File: config.mk
export PLATFORM = asap7
export DESIGN_NAME = fetch_controller_flat
export DESIGN_NICKNAME = d
export VERILOG_FILES = /design/src/rtl/fetch_controller_if.sv /design/src/rtl/fetch_controller.sv /design/src/flat_wrapper.sv
export SDC_FILE = /design/constraint.sdc
export NUM_CORES = 1
export LEC_CHECK = 0
export BUFFER_PORTS_ARGS = -buffer_cell BUFx2_ASAP7_75t_R
export CAP_MARGIN = 30
export CORE_MARGIN = 2
export CORE_UTILIZATION = 40
export CORNER = BC
export CTS_CLUSTER_SIZE = 14
export DETAILED_ROUTE_END_ITERATION = 12
export GPL_ROUTABILITY_DRIVEN = 0
export RECOVER_POWER = 50
export SLEW_MARGIN = 25
export SYNTH_ARGS = -nofsm -noshare
export SYNTH_HDL_FRONTEND = slang
export SYNTH_SLANG_ARGS = --single-unit
File: constraint.sdc
# times in ps, capacitances in fF
create_clock -name clk -period 810 [get_ports clk]
set_input_delay 40.5 -clock clk [delete_from_list [all_inputs] [get_ports clk]]
set_output_delay 40.5 -clock clk [all_outputs]
set_load 3 [all_outputs]
File: src/rtl/fetch_controller_if.sv
// Fetch controller bus bundle: instruction-memory port, decode-side
// valid/ready delivery, redirect/halt control and status outputs.
interface fetch_controller_if #(
    parameter int CNT_W = 32
);
    logic [31:0]      imem_addr;
    logic [31:0]      imem_data;
    logic             out_valid;
    logic             out_ready;
    logic [31:0]      out_inst;
    logic [31:0]      out_pc;
    logic             redirect;
    logic [31:0]      redirect_pc;
    logic             halt;
    logic             fault;
    logic [3:0]       fifo_count;
    logic [CNT_W-1:0] delivered;

    // The fetch controller drives the memory address, delivery and status
    modport master (
        output imem_addr, out_valid, out_inst, out_pc, fault, fifo_count, delivered,
        input  imem_data, out_ready, redirect, redirect_pc, halt
    );

    // Memory, decode and the branch unit see the opposite directions
    modport slave (
        input  imem_addr, out_valid, out_inst, out_pc, fault, fifo_count, delivered,
        output imem_data, out_ready, redirect, redirect_pc, halt
    );
endinterface

File: src/rtl/fetch_controller.sv
// Instruction fetch sequencer: owns the PC, reads the combinational
// InstructionMemory one word per cycle, buffers {inst, pc} pairs in a small
// in-order FIFO and hands them to decode over valid/ready. Redirects flush
// the buffer; a misaligned redirect target latches a sticky fault that stops
// fetching until reset.
module fetch_controller #(
    parameter logic [31:0] RESET_PC = 32'h0000_0000,
    parameter int          DEPTH    = 2,
    parameter int          CNT_W    = 32
) (
    input  logic                clk,
    input  logic                rst,
    fetch_controller_if.master  io_fetch
);

    localparam logic [3:0] DEPTH_C = 4'(DEPTH);

    logic [31:0]      r_pc;
    logic [31:0]      r_data [DEPTH];
    logic [31:0]      r_addr [DEPTH];
    logic [3:0]       r_count;
    logic             r_fault;
    logic [CNT_W-1:0] r_delivered;

    logic             w_pop;
    logic             w_fetch;
    logic [3:0]       w_nextCount;
    logic [31:0]      w_nextData [DEPTH];
    logic [31:0]      w_nextAddr [DEPTH];
    int               w_tail;

    // Handshake and fetch decisions; a redirect cycle never pops or pushes
    always_comb begin
        w_pop       = (r_count != 4'd0) & io_fetch.out_ready & ~io_fetch.redirect;
        w_fetch     = ~io_fetch.redirect & ~io_fetch.halt & ~r_fault &
                      ((r_count < DEPTH_C) | w_pop);
        w_nextCount = r_count + {3'b000, w_fetch} - {3'b000, w_pop};
    end

    // Entry 0 is always the head; a pop shifts live entries down, stale slots keep old values so the head holds when the buffer empties
    always_comb begin
        w_nextData = r_data;
        w_nextAddr = r_addr;
        w_tail     = int'(r_count);
        if (w_pop) begin
            for (int i = 0; i < DEPTH - 1; i++) begin
                if (i + 1 < w_tail) begin
                    w_nextData[i] = r_data[i+1];
                    w_nextAddr[i] = r_addr[i+1];
                end
            end
            w_tail = w_tail - 1;
        end
        if (w_fetch) begin
            for (int i = 0; i < DEPTH; i++) begin
                if (i == w_tail) begin
                    w_nextData[i] = io_fetch.imem_data;
                    w_nextAddr[i] = r_pc;
                end
            end
        end
    end

    // PC, buffer, fault and delivery counter; redirect overrides fetch and pop
    always_ff @(posedge clk or posedge rst) begin
        if (rst) begin
            r_pc        <= RESET_PC;
            r_data      <= '{default: '0};
            r_addr      <= '{default: '0};
            r_count     <= 4'd0;
            r_fault     <= 1'b0;
            r_delivered <= '0;
        end else if (io_fetch.redirect) begin
            r_count <= 4'd0;
            if (io_fetch.redirect_pc[1:0] == 2'b00) begin
                r_pc <= io_fetch.redirect_pc;
            end else begin
                r_fault <= 1'b1;
            end
        end else begin
            r_data  <= w_nextData;
            r_addr  <= w_nextAddr;
            r_count <= w_nextCount;
            if (w_fetch) begin
                r_pc <= r_pc + 32'd4;
            end
            if (w_pop) begin
                r_delivered <= r_delivered + CNT_W'(1);
            end
        end
    end

    assign io_fetch.imem_addr  = r_pc;
    assign io_fetch.out_valid  = (r_count != 4'd0);
    assign io_fetch.out_inst   = r_data[0];
    assign io_fetch.out_pc     = r_addr[0];
    assign io_fetch.fault      = r_fault;
    assign io_fetch.fifo_count = r_count;
    assign io_fetch.delivered  = r_delivered;

endmodule

File: src/flat_wrapper.sv
// flat-port wrapper written by rule: the top's interface ports become plain ports
module fetch_controller_flat 
#(
    parameter logic [31:0] RESET_PC = 32'h0000_0000,
    parameter int          DEPTH    = 2,
    parameter int          CNT_W    = 32
)
  (clk, rst, io_fetch_imem_addr, io_fetch_out_valid, io_fetch_out_inst, io_fetch_out_pc, io_fetch_fault, io_fetch_fifo_count, io_fetch_delivered, io_fetch_imem_data, io_fetch_out_ready, io_fetch_redirect, io_fetch_redirect_pc, io_fetch_halt);
  fetch_controller_if #(.CNT_W(CNT_W)) io_fetch_i ();
  input  logic clk;
  input  logic rst;
  output wire logic [$bits(io_fetch_i.imem_addr)-1:0] io_fetch_imem_addr;
  output wire logic [$bits(io_fetch_i.out_valid)-1:0] io_fetch_out_valid;
  output wire logic [$bits(io_fetch_i.out_inst)-1:0] io_fetch_out_inst;
  output wire logic [$bits(io_fetch_i.out_pc)-1:0] io_fetch_out_pc;
  output wire logic [$bits(io_fetch_i.fault)-1:0] io_fetch_fault;
  output wire logic [$bits(io_fetch_i.fifo_count)-1:0] io_fetch_fifo_count;
  output wire logic [$bits(io_fetch_i.delivered)-1:0] io_fetch_delivered;
  input wire logic [$bits(io_fetch_i.imem_data)-1:0] io_fetch_imem_data;
  input wire logic [$bits(io_fetch_i.out_ready)-1:0] io_fetch_out_ready;
  input wire logic [$bits(io_fetch_i.redirect)-1:0] io_fetch_redirect;
  input wire logic [$bits(io_fetch_i.redirect_pc)-1:0] io_fetch_redirect_pc;
  input wire logic [$bits(io_fetch_i.halt)-1:0] io_fetch_halt;
  assign io_fetch_imem_addr = io_fetch_i.imem_addr;
  assign io_fetch_out_valid = io_fetch_i.out_valid;
  assign io_fetch_out_inst = io_fetch_i.out_inst;
  assign io_fetch_out_pc = io_fetch_i.out_pc;
  assign io_fetch_fault = io_fetch_i.fault;
  assign io_fetch_fifo_count = io_fetch_i.fifo_count;
  assign io_fetch_delivered = io_fetch_i.delivered;
  assign io_fetch_i.imem_data = io_fetch_imem_data;
  assign io_fetch_i.out_ready = io_fetch_out_ready;
  assign io_fetch_i.redirect = io_fetch_redirect;
  assign io_fetch_i.redirect_pc = io_fetch_redirect_pc;
  assign io_fetch_i.halt = io_fetch_halt;
  fetch_controller #(.RESET_PC(RESET_PC), .DEPTH(DEPTH), .CNT_W(CNT_W)) u_core (.clk(clk), .rst(rst), .io_fetch(io_fetch_i));
endmodule
==> Word level (Yosys, flattened, before mapping) <==
Cells that the tools add are included.
{ "word_totals": {"word_cells": 50, "register_bits": 197, "output_inout_bits": 134} }
{ "op_classes": {"muxes": 15, "eq_ne": 2, "bitwise_logic": 10, "add_sub_neg": 5, "n_lt_le_gt_ge": 2, "n_reduce_logical": 8} }
{ "op_table": {"columns": ["operator", "count"], "rows": [
  ["32-bit two-way mux", 12],
  ["64-bit two-way mux", 2],
  ["32-bit by 1-bit adder with 32-bit output, second input constant", 1],
  ["32-bit by 3-bit adder with 32-bit output, second input constant", 1],
  ["2-bit by 32-bit equality test with 1-bit output, first input constant", 1],
  ["32-bit zero test", 1],
  ["2-bit AND reduction", 3],
  ["1-bit AND", 5],
  ["4-bit by 1-bit subtractor with 5-bit output, second input constant", 1],
  ["4-bit by 1-bit adder with 4-bit output", 1],
  ["1-bit by 4-bit < comparator with 1-bit output, first input constant", 1],
  ["4-bit by 2-bit < comparator with 1-bit output, second input constant", 1],
  ["4-bit two-way mux", 1],
  ["1-bit inverter", 4],
  ["4-bit nonzero test", 1],
  ["4-bit by 1-bit subtractor with 4-bit output", 1],
  ["3-bit AND reduction", 1],
  ["2-bit zero test", 1],
  ["2-bit by 1-bit inequality test with 1-bit output, second input constant", 1],
  ["2-bit nonzero test", 1],
  ["1-bit bitwise OR", 1]
]} }

==> Logic depth before layout (Yosys ltp) <==
Gate-level depths: netlist of the first run.
{ "logic_depth": {"depth_word": 8, "depth_mapped": 9, "ltp_nobuf": 5} }

==> Worst setup path after synthesis of the first run <==
No wires, ideal clock.
{ "synth_timing": {"kind": "reg-to-reg", "startpoint": "register u_core.r_count[1], in the netlist u_core.io_fetch.fifo_count[1]", "endpoint": "register u_core.r_delivered[31], in the netlist u_core.io_fetch.delivered[31]", "setup_time_ps": 14.7, "synth_period_minus_slack_ps": 233.6, "setup_slack_ps": 576.4, "path_stages_with_launch": 7, "arrival_ps": 218.9, "path_buffers": 1, "path_cell_list": "DFFASRHQNx1 -> AND4x2 -> OR5x1 -> BUFx6f -> OR4x2 -> OR5x1 -> XNOR2x2"} }
{ "synth_between": {"elab_chain_cells": 4} }
{ "synth_rtl": {"columns": ["element", "line_no", "source"], "rows": [
  ["from (decl)", "fetch_controller.sv:21", "logic [3:0] r_count;"],
  ["from (signal assigned)", "fetch_controller.sv:83", "r_count <= w_nextCount;"],
  ["4-bit nonzero test", "fetch_controller.sv:34", "w_pop = (r_count != 4'd0) & io_fetch.out_ready & ~io_fetch.redirect;"],
  ["1-bit AND (2 in series)", "fetch_controller.sv:34", null],
  ["2-bit AND reduction (no line)", null, null],
  ["to (signal assigned)", "fetch_controller.sv:88", "r_delivered <= r_delivered + CNT_W'(1);"],
  ["to (decl)", "fetch_controller.sv:23", "logic [CNT_W-1:0] r_delivered;"]
]} }
Every way passes these cells.
A chain may end at the register's enable or synchronous reset.

==> Worst setup path in the final report of the first run <==
{ "layout_timing": {"startpoint": "input port io_fetch_redirect", "endpoint": "register u_core.r_pc[30], in the netlist u_core.io_fetch.imem_addr[30]"} }
{ "layout_between": {"elab_chain_cells": 6, "word_cells_on_any_way": 10, "cone_classes": "eq/ne: 1; mux: 1; bitwise: 6; reduce/logical: 2"} }
{ "layout_rtl": {"columns": ["element", "line_no", "source"], "rows": [
  ["from (decl)", "flat_wrapper.sv:21", "input wire logic [$bits(io_fetch_i.redirect)-1:0] io_fetch_redirect;"],
  ["1-bit inverter (no line)", null, null],
  ["1-bit AND (on tied branches)", "fetch_controller.sv:35, fetch_controller.sv:34", null],
  ["1-bit AND / 1-bit bitwise OR (equally long branches)", "fetch_controller.sv:35, fetch_controller.sv:36", null],
  ["1-bit AND", "fetch_controller.sv:35", "w_fetch = ~io_fetch.redirect & ~io_fetch.halt & ~r_fault &"],
  ["2-bit nonzero test (no line)", null, null],
  ["2-bit AND reduction (no line)", null, null],
  ["to (signal assigned)", "fetch_controller.sv:76", "r_pc <= io_fetch.redirect_pc;"],
  ["to (signal assigned)", "fetch_controller.sv:85", "r_pc <= r_pc + 32'd4;"],
  ["to (decl)", "fetch_controller.sv:18", "logic [31:0] r_pc;"]
]} }
Parallel ways exist; a longest one is shown, timed or not.

==> results of run 1 <==
## per-layer routing
metal	track usage, %	part of all wire [%]	wire [µm]
M7	0	0	0
M3	14.77	47	1691
M6	0	0	0
M5	2.324	3.9	140
M2	18.09	39	1401
M4	2.965	10	378
## sequential cells by signal (all words and copies together), names as in the netlist
name and flops:
u_core.r_data 32, u_core.io_fetch.fifo_count 4, u_core.r_addr 32, u_core.io_fetch.delivered 32
u_core.io_fetch.out_pc 32, u_core.io_fetch.imem_addr 32, u_core.io_fetch.out_inst 32, u_core.io_fetch.fault 1
## worst max-delay path, cell delays in order
cell	delay (ps)
BUFx2	40
INVx1	20
BUFx2	61
AND4x1	62
NOR2x1	81
OR5x1	46
OA211x2	27
## what timing repair did
action                                 CTS  global route
gates resized for setup                  0             0
hold buffers                            93             6
endpoints found under the hold margin  126             6
## cells in the final DEF (no fill, tap or decap), types with 4 or more instances in the layout
cell type	count
INVx1	145
OAI21x1	7
NAND2x1	135
DFFASRHQNx1	197
AO32x1	10
BUFx10	16
AOI21x1	7
OA21x2	85
AO22x1	14
OA211x2	71
TIEHIx1	197
BUFx2	304
OAI22x1	4
AND4x1	4
NOR3x1	4
NOR2x1	14
AO21x1	84
OR4x1	19
XNOR2x2	25
OR5x1	12
AOI22x1	5
OR3x1	29
INVx5	6
AND2x2	18
OR2x2	12
AND3x1	9
## worst paths after layout
check / startpoint / to / slack [ps]
worst max-delay path: io_fetch_redirect / u_core.io_fetch.imem_addr[30] / 451
worst min-delay path: io_fetch_redirect_pc[27] / u_core.io_fetch.imem_addr[27] / 5
worst max register to register: u_core.io_fetch.fifo_count[2] / u_core.r_addr[14] / 476
worst min register to register: u_core.io_fetch.delivered[26] / u_core.io_fetch.delivered[26] / 43
max in group asynchronous: rst / u_core.io_fetch.out_pc[23] / 510
min in group asynchronous: rst / u_core.r_data[25] / 49
## final cells by class
class | count | area [µm²]
clock inverter | 12 | 2.143
sequential | 197 | 74.68
tie | 197 | 8.617
fill | 1969 | 187.8
timing repair buffer | 308 | 22.98
tap | 142 | 4.141
multi-input combinational | 590 | 60.89
clock buffer | 20 | 4.010
inverter | 145 | 6.342
## report_power, final
part           total (mW)  switching [mW]  leakage (nW)  internal [mW]
Combinational       0.312           0.161          60.8          0.151
Sequential          0.422          0.0347          23.5          0.387
Clock               0.305           0.154          4.86          0.151
## per-stage QoR
step                std cells  hold WS [ps]  power (mW)  cell area [µm²]
floorplan                1258         39.35      0.6832            160.0
global placement         1478         42.81      0.7326            169.9
detailed placement       1480         42.94      0.7338            170.6
CTS                      1605      0.003865       1.048            183.5
global route             1611         1.352       1.075            183.8
finish                   1611         5.167       1.039            183.8
## kinds of logic after synthesis
group	after synthesis	share of synthesized area, %
other	1	0.02888
and+or+nand+nor	269	16.41
DFF	197	49.31
xor gates and xnor gates	28	2.994
buffers and inverters	274	10.59
AOI/OAI and AO/OA	293	20.67
==> out/metrics.cfg, run 1 <==
[routing]
num_vias = 11120
first_iter_violations = 345
wire_per_inst_um = 2.241
drc = 0
finalWirelength_mm = 3.611
drt_pass1_iterations = 4
drt.antenna.violating_nets = 0
via_per_inst = 6.904

[timing]
clock_skew_ps = 4.664
fmax_ghz = 2.789
tightest_slew_ps = 393.3
fin_crit_ps = 358.5
setup_violations = 0
slew_headroom_pct = -22.90
rsz0062_at_grt = no
hold_viol = 0
period_share_pct = 44.26
slew_violations = 104
tns_ps = 0
timing.final.ws_setup_ps = 451.5

[clocking]
path_clk_slew_ps = 15
htree_levels = 4
clk_path_buf_depth = 2
cts_tree = done
clk_latency_ps = 65
clkSinkCount = 197
cts_setup_buffers = 0
clockRootBuffer = BUFx4
cts_buffers = 17

[logic_synthesis]
synth-seq-cells = 197
ys.flop_type = DFFASRHQNx1
synth_most_common_cell = DFFASRHQNx1
synth.distinct_cells = 35
syn-instance-count = 1062
syn_area_per_cell_um2 = 0.1426
netlist_top_cells_area = DFFASRHQNx1 49%, NAND2x1 7.8%, BUFx2 6.0%
netlist.area_leader.share_pct = 49.31
async_flop_share_pct = 100.0
synth_common_cells = 197 x DFFASRHQNx1, 145 x INVx1, 135 x NAND2x1
yosysSeqAreaShare_pct = 49.31
syn-cell-area_um2 = 151.5
synth_top_area_cell = DFFASRHQNx1
yosysWarnings = 1

[run]
max_cap_viol_count = 1

[place]
dp_worst_setup_slack_ps = 416.4
dp_hpwl_mm = 2.463
port_buffers = 202

[floorplan]
ios = 203
fp-row-count = 71
die_w_um = 23.46
die_h_um = 23.46
initial_utilization_pct = 40.75
core_um2 = 371.6
die-area_um2 = 550.3

[setup_path]
endpoint_kind = flop
cp.required_ps = 866
critPathMaxFanout = 49
crit_type = input pin to flop
crit_path_start_kind = input pin
arrival_ps = 414
reg2reg_depth = 6

[power]
power_density_nw_per_um2 = 5654
p_leak_nw = 89.18
peakVddDrop_uv = 2003

[layout]
final_core_util_pct = 49.46
antennaDiodeCount = 0
nNetsFinal = 1525
syn_to_final_growth_pct = 21.35
drive_gt1_share_pct = 38.53

[status]
violations = max-capacitance violations, max-slew violations
outcome = finished with violations

[global_route]
grt_pass1_wl_mm = 5.552
grt.total_usage_pct = 7.756
grt_max_degree = 104
first_global_vias = 9822
grt_remaining_overflow = 0

[worst_hold_path]
min_path_cells = 4
holdCritPathClass = input pin to flop

No activity file was read; power rests on OpenSTA's default activity.
==> inputs of run 2 (changes only) <==
--- a/config.mk
+++ b/config.mk
@@ -5,6 +5,7 @@
 export SDC_FILE = /design/constraint.sdc
 export NUM_CORES = 1
 export LEC_CHECK = 0
+export ABC_AREA = 1
 export BUFFER_PORTS_ARGS = -buffer_cell BUFx2_ASAP7_75t_R
 export CAP_MARGIN = 30
 export CORE_MARGIN = 2
==> constraint.sdc (replaced) <==
# times in ps, capacitances in fF
create_clock -name clk -period 320 [get_ports clk]
set_input_delay 16 -clock clk [delete_from_list [all_inputs] [get_ports clk]]
set_output_delay 16 -clock clk [all_outputs]
set_load 3 [all_outputs]
==> out/metrics.cfg, run 2 <==
[floorplan]
fp-row-count = 77  ; +8.5%
die_w_um = 25.19  ; +7.4%
core_um2 = 439.0  ; +18%
die_h_um = 25.19  ; +7.4%
initial_utilization_pct = 40.91  ; +0.16 points
ios = 203  ; unchanged
die-area_um2 = 634.4  ; +15%

[routing]
finalWirelength_mm = 4.376  ; +21%
drt.antenna.violating_nets = 0  ; unchanged
m3_wirelength_mm = 2.184  ; +29%
first_iter_violations = 218  ; -37%
via_per_inst = 6.285  ; -9.0%
wl_m2_mm = 1.707  ; +22%
drc = 0  ; unchanged
top_layer_used = M5
num_vias = 13570  ; +22%
drt_pass1_iterations = 4  ; unchanged
wire_per_inst_um = 2.027  ; -9.6%
wl_m4_um = 380  ; +0.53%

[layout]
layout_common_cells = 527 x BUFx2, 274 x NAND2x1, 204 x OAI21x1
nNetsFinal = 2061  ; +35%
final_common_cell = BUFx2
syn_to_final_growth_pct = 26.84
antennaDiodeCount = 0  ; unchanged
final_core_util_pct = 51.89  ; +2.4 points
fin_area_um2 = 227.8  ; +24%
drive_gt1_share_pct = 34.11  ; -4.4 points
layout.cells.non_filler = 2159  ; +34%

[logic_synthesis]
synth-seq-cells = 197  ; unchanged
netlist_top_cells_area = DFFASRHQNx1 42%, NAND2x1 13%, OAI21x1 13%
synth.distinct_cells = 32  ; -8.6%
syn-cell-area_um2 = 179.6  ; +19%
yosysWarnings = 1  ; unchanged
netlist.area_leader.share_pct = 41.58  ; -7.7 points
syn_area_per_cell_um2 = 0.1318  ; -7.6%
synth_top_area_cell = DFFASRHQNx1
async_flop_share_pct = 100.0  ; unchanged
synth_common_cells = 276 x NAND2x1, 204 x OAI21x1, 197 x DFFASRHQNx1
syn-instance-count = 1363  ; +28%
synth_most_common_cell = NAND2x1
yosysSeqAreaShare_pct = 41.58  ; -7.7 points
ys.flop_type = DFFASRHQNx1

[setup_path]
critPathMaxFanout = 49  ; unchanged
cp_slowest_cell = DFFASRHQNx1
crit_type = flop to flop
r2r-start = u_core.io_fetch.fifo_count[3]
arrival_ps = 359  ; -55 ps
cp.required_ps = 372  ; -494 ps
cp_slowest_stage_delay_ps = 56  ; -25 ps
crit_chain = NAND2x1 -> OA21x2 -> NAND2x2 -> AND2x4 -> INVx2 -> NAND2x2 -> BUFx6f -> OAI21x1 -> BUFx2 -> NAND2x1 -> BUFx2
crit_path_start_kind = flop
endpoint_kind = flop
worst-r2r-setup-slack_ps = 13  ; -464 ps
setup.worst_path.start = u_core.io_fetch.fifo_count[3]

[timing]
setup_violations = 0  ; unchanged
fin_crit_ps = 307.2
period_share_pct = 96.02
hold_viol = 0  ; unchanged
slew_headroom_pct = 32.97  ; +56 points
clock_skew_ps = 5.006  ; +0.3427 ps
timing.final.ws_setup_ps = 12.75  ; -438.7 ps
slew_violations = 0  ; -100%
tightest_slew_ps = 214.5  ; -178.8 ps
tns_ps = 0  ; unchanged
fmax_ghz = 3.255
rsz0062_at_grt = no
fin_hold_ws_ps = 6.396  ; +1.230 ps

[global_route]
grt_pass1_wl_mm = 6.845  ; +23%
first_global_vias = 12600  ; +28%
grt_remaining_overflow = 0  ; unchanged
grt_max_degree = 77  ; -26%
grt.total_usage_pct = 8.397  ; +0.64 points

[clocking]
path_clk_slew_ps = 14  ; -2 ps
clk_path_buf_depth = 2  ; unchanged
clkSinkCount = 197  ; unchanged
cts_tree = done
htree_levels = 4  ; unchanged
clockRootBuffer = BUFx4
cts_buffers = 17  ; unchanged
clk_latency_ps = 69  ; +4 ps

[power]
power_density_nw_per_um2 = 13760  ; +140%
pwr-share-clk_pct = 24.9  ; -4.4 points
peakVddDrop_uv = 6407  ; +220%
combPwrFrac_pct = 42.5  ; +12 points
internal-power_mw = 1.887  ; +170%
p_leak_nw = 126.1  ; +41%
switchingPower_mw = 1.248  ; +260%
seqPwrFrac_pct = 32.6  ; -8.0 points
total_power_mw = 3.135  ; +200%
p_sw_share_pct = 39.81  ; +6.2 points

[place]
port_buffers = 202  ; unchanged
postPlaceCellArea_um2 = 199.3  ; +17%
placedCellCount = 1808  ; +22%
dp_worst_setup_slack_ps = 20.23  ; -396.2 ps
dp_hpwl_mm = 3.111  ; +26%

[status]
outcome = finished, final reports clean

[run]
max_cap_viol_count = 0  ; -1

[worst_hold_path]
hp-start = io_fetch_redirect
holdCritPathClass = input pin to flop

## run 2: critical path: cells and delay by family, from the launching register on
kind            cells  cell delay, ps
simple gates        5              83
buf+inv             4              76
flops               1              56
compound gates      2              46
## run 2: layer usage
layer,vias up,track usage (%)
M4,122,2.920
M3,652,17.13
M1,5228,-
M7,-,0
M2,7568,18.98
M5,0,1.928
M6,0,0
## run 2: layout make-up
class	count	area [µm²]
flip-flops and latches	197	74.68
fillers	2364	211.2
inverters	195	8.646
clock buffers	27	4.943
clock inverters	5	0.4082
tie cells	197	8.617
well taps	154	4.491
multi-input cells	836	85.07
repair buffers	548	40.93
## run 2: final timing paths
kind / cells after the start / to
worst min-delay path: 4 / u_core.io_fetch.fifo_count[2]
worst max-delay path: 11 / u_core.io_fetch.out_inst[19]
worst max register to register: 11 / u_core.io_fetch.out_inst[19]
min in group asynchronous: 5 / u_core.r_data[24]
worst min register to register: 1 / u_core.r_addr[21]
max in group asynchronous: 6 / u_core.io_fetch.out_inst[22]
## run 2: cells by family (layout without fill, tap and decap cells)
| logic type | count (synthesis) | after routing | synth area share, % |
|---|---|---|---|
| buffers and inverters | 329 | 775 | 11.08 |
| XOR/XNOR | 24 | 24 | 2.143 |
| AO/OA/AOI/OAI | 322 | 322 | 20.44 |
| AND/OR/NAND/NOR | 490 | 490 | 24.72 |
| other | 1 | 197 | 0.02436 |
| flip-flops | 197 | 197 | 41.58 |
## run 2: what timing repair did
| item | CTS | global route |
|---|---|---|
| endpoints found under the setup margin | 0 | 18 |
| hold buffers | 314 | 0 |
| setup buffers | 0 | 5 |
| endpoints found under the hold margin | 170 | 0 |
| resized for setup | 0 | 2 |
## run 2: power groups by stage
stage / Sequential, mW / Combinational [mW] / Clock [mW]
CTS: 1.03 / 1.33 / 0.796
detailed placement: 1.04 / 1.15 / 0
floorplan: 1.02 / 0.993 / 0
finish: 1.02 / 1.33 / 0.780
global route: 1.03 / 1.40 / 0.822
global placement: 1.04 / 1.15 / 0
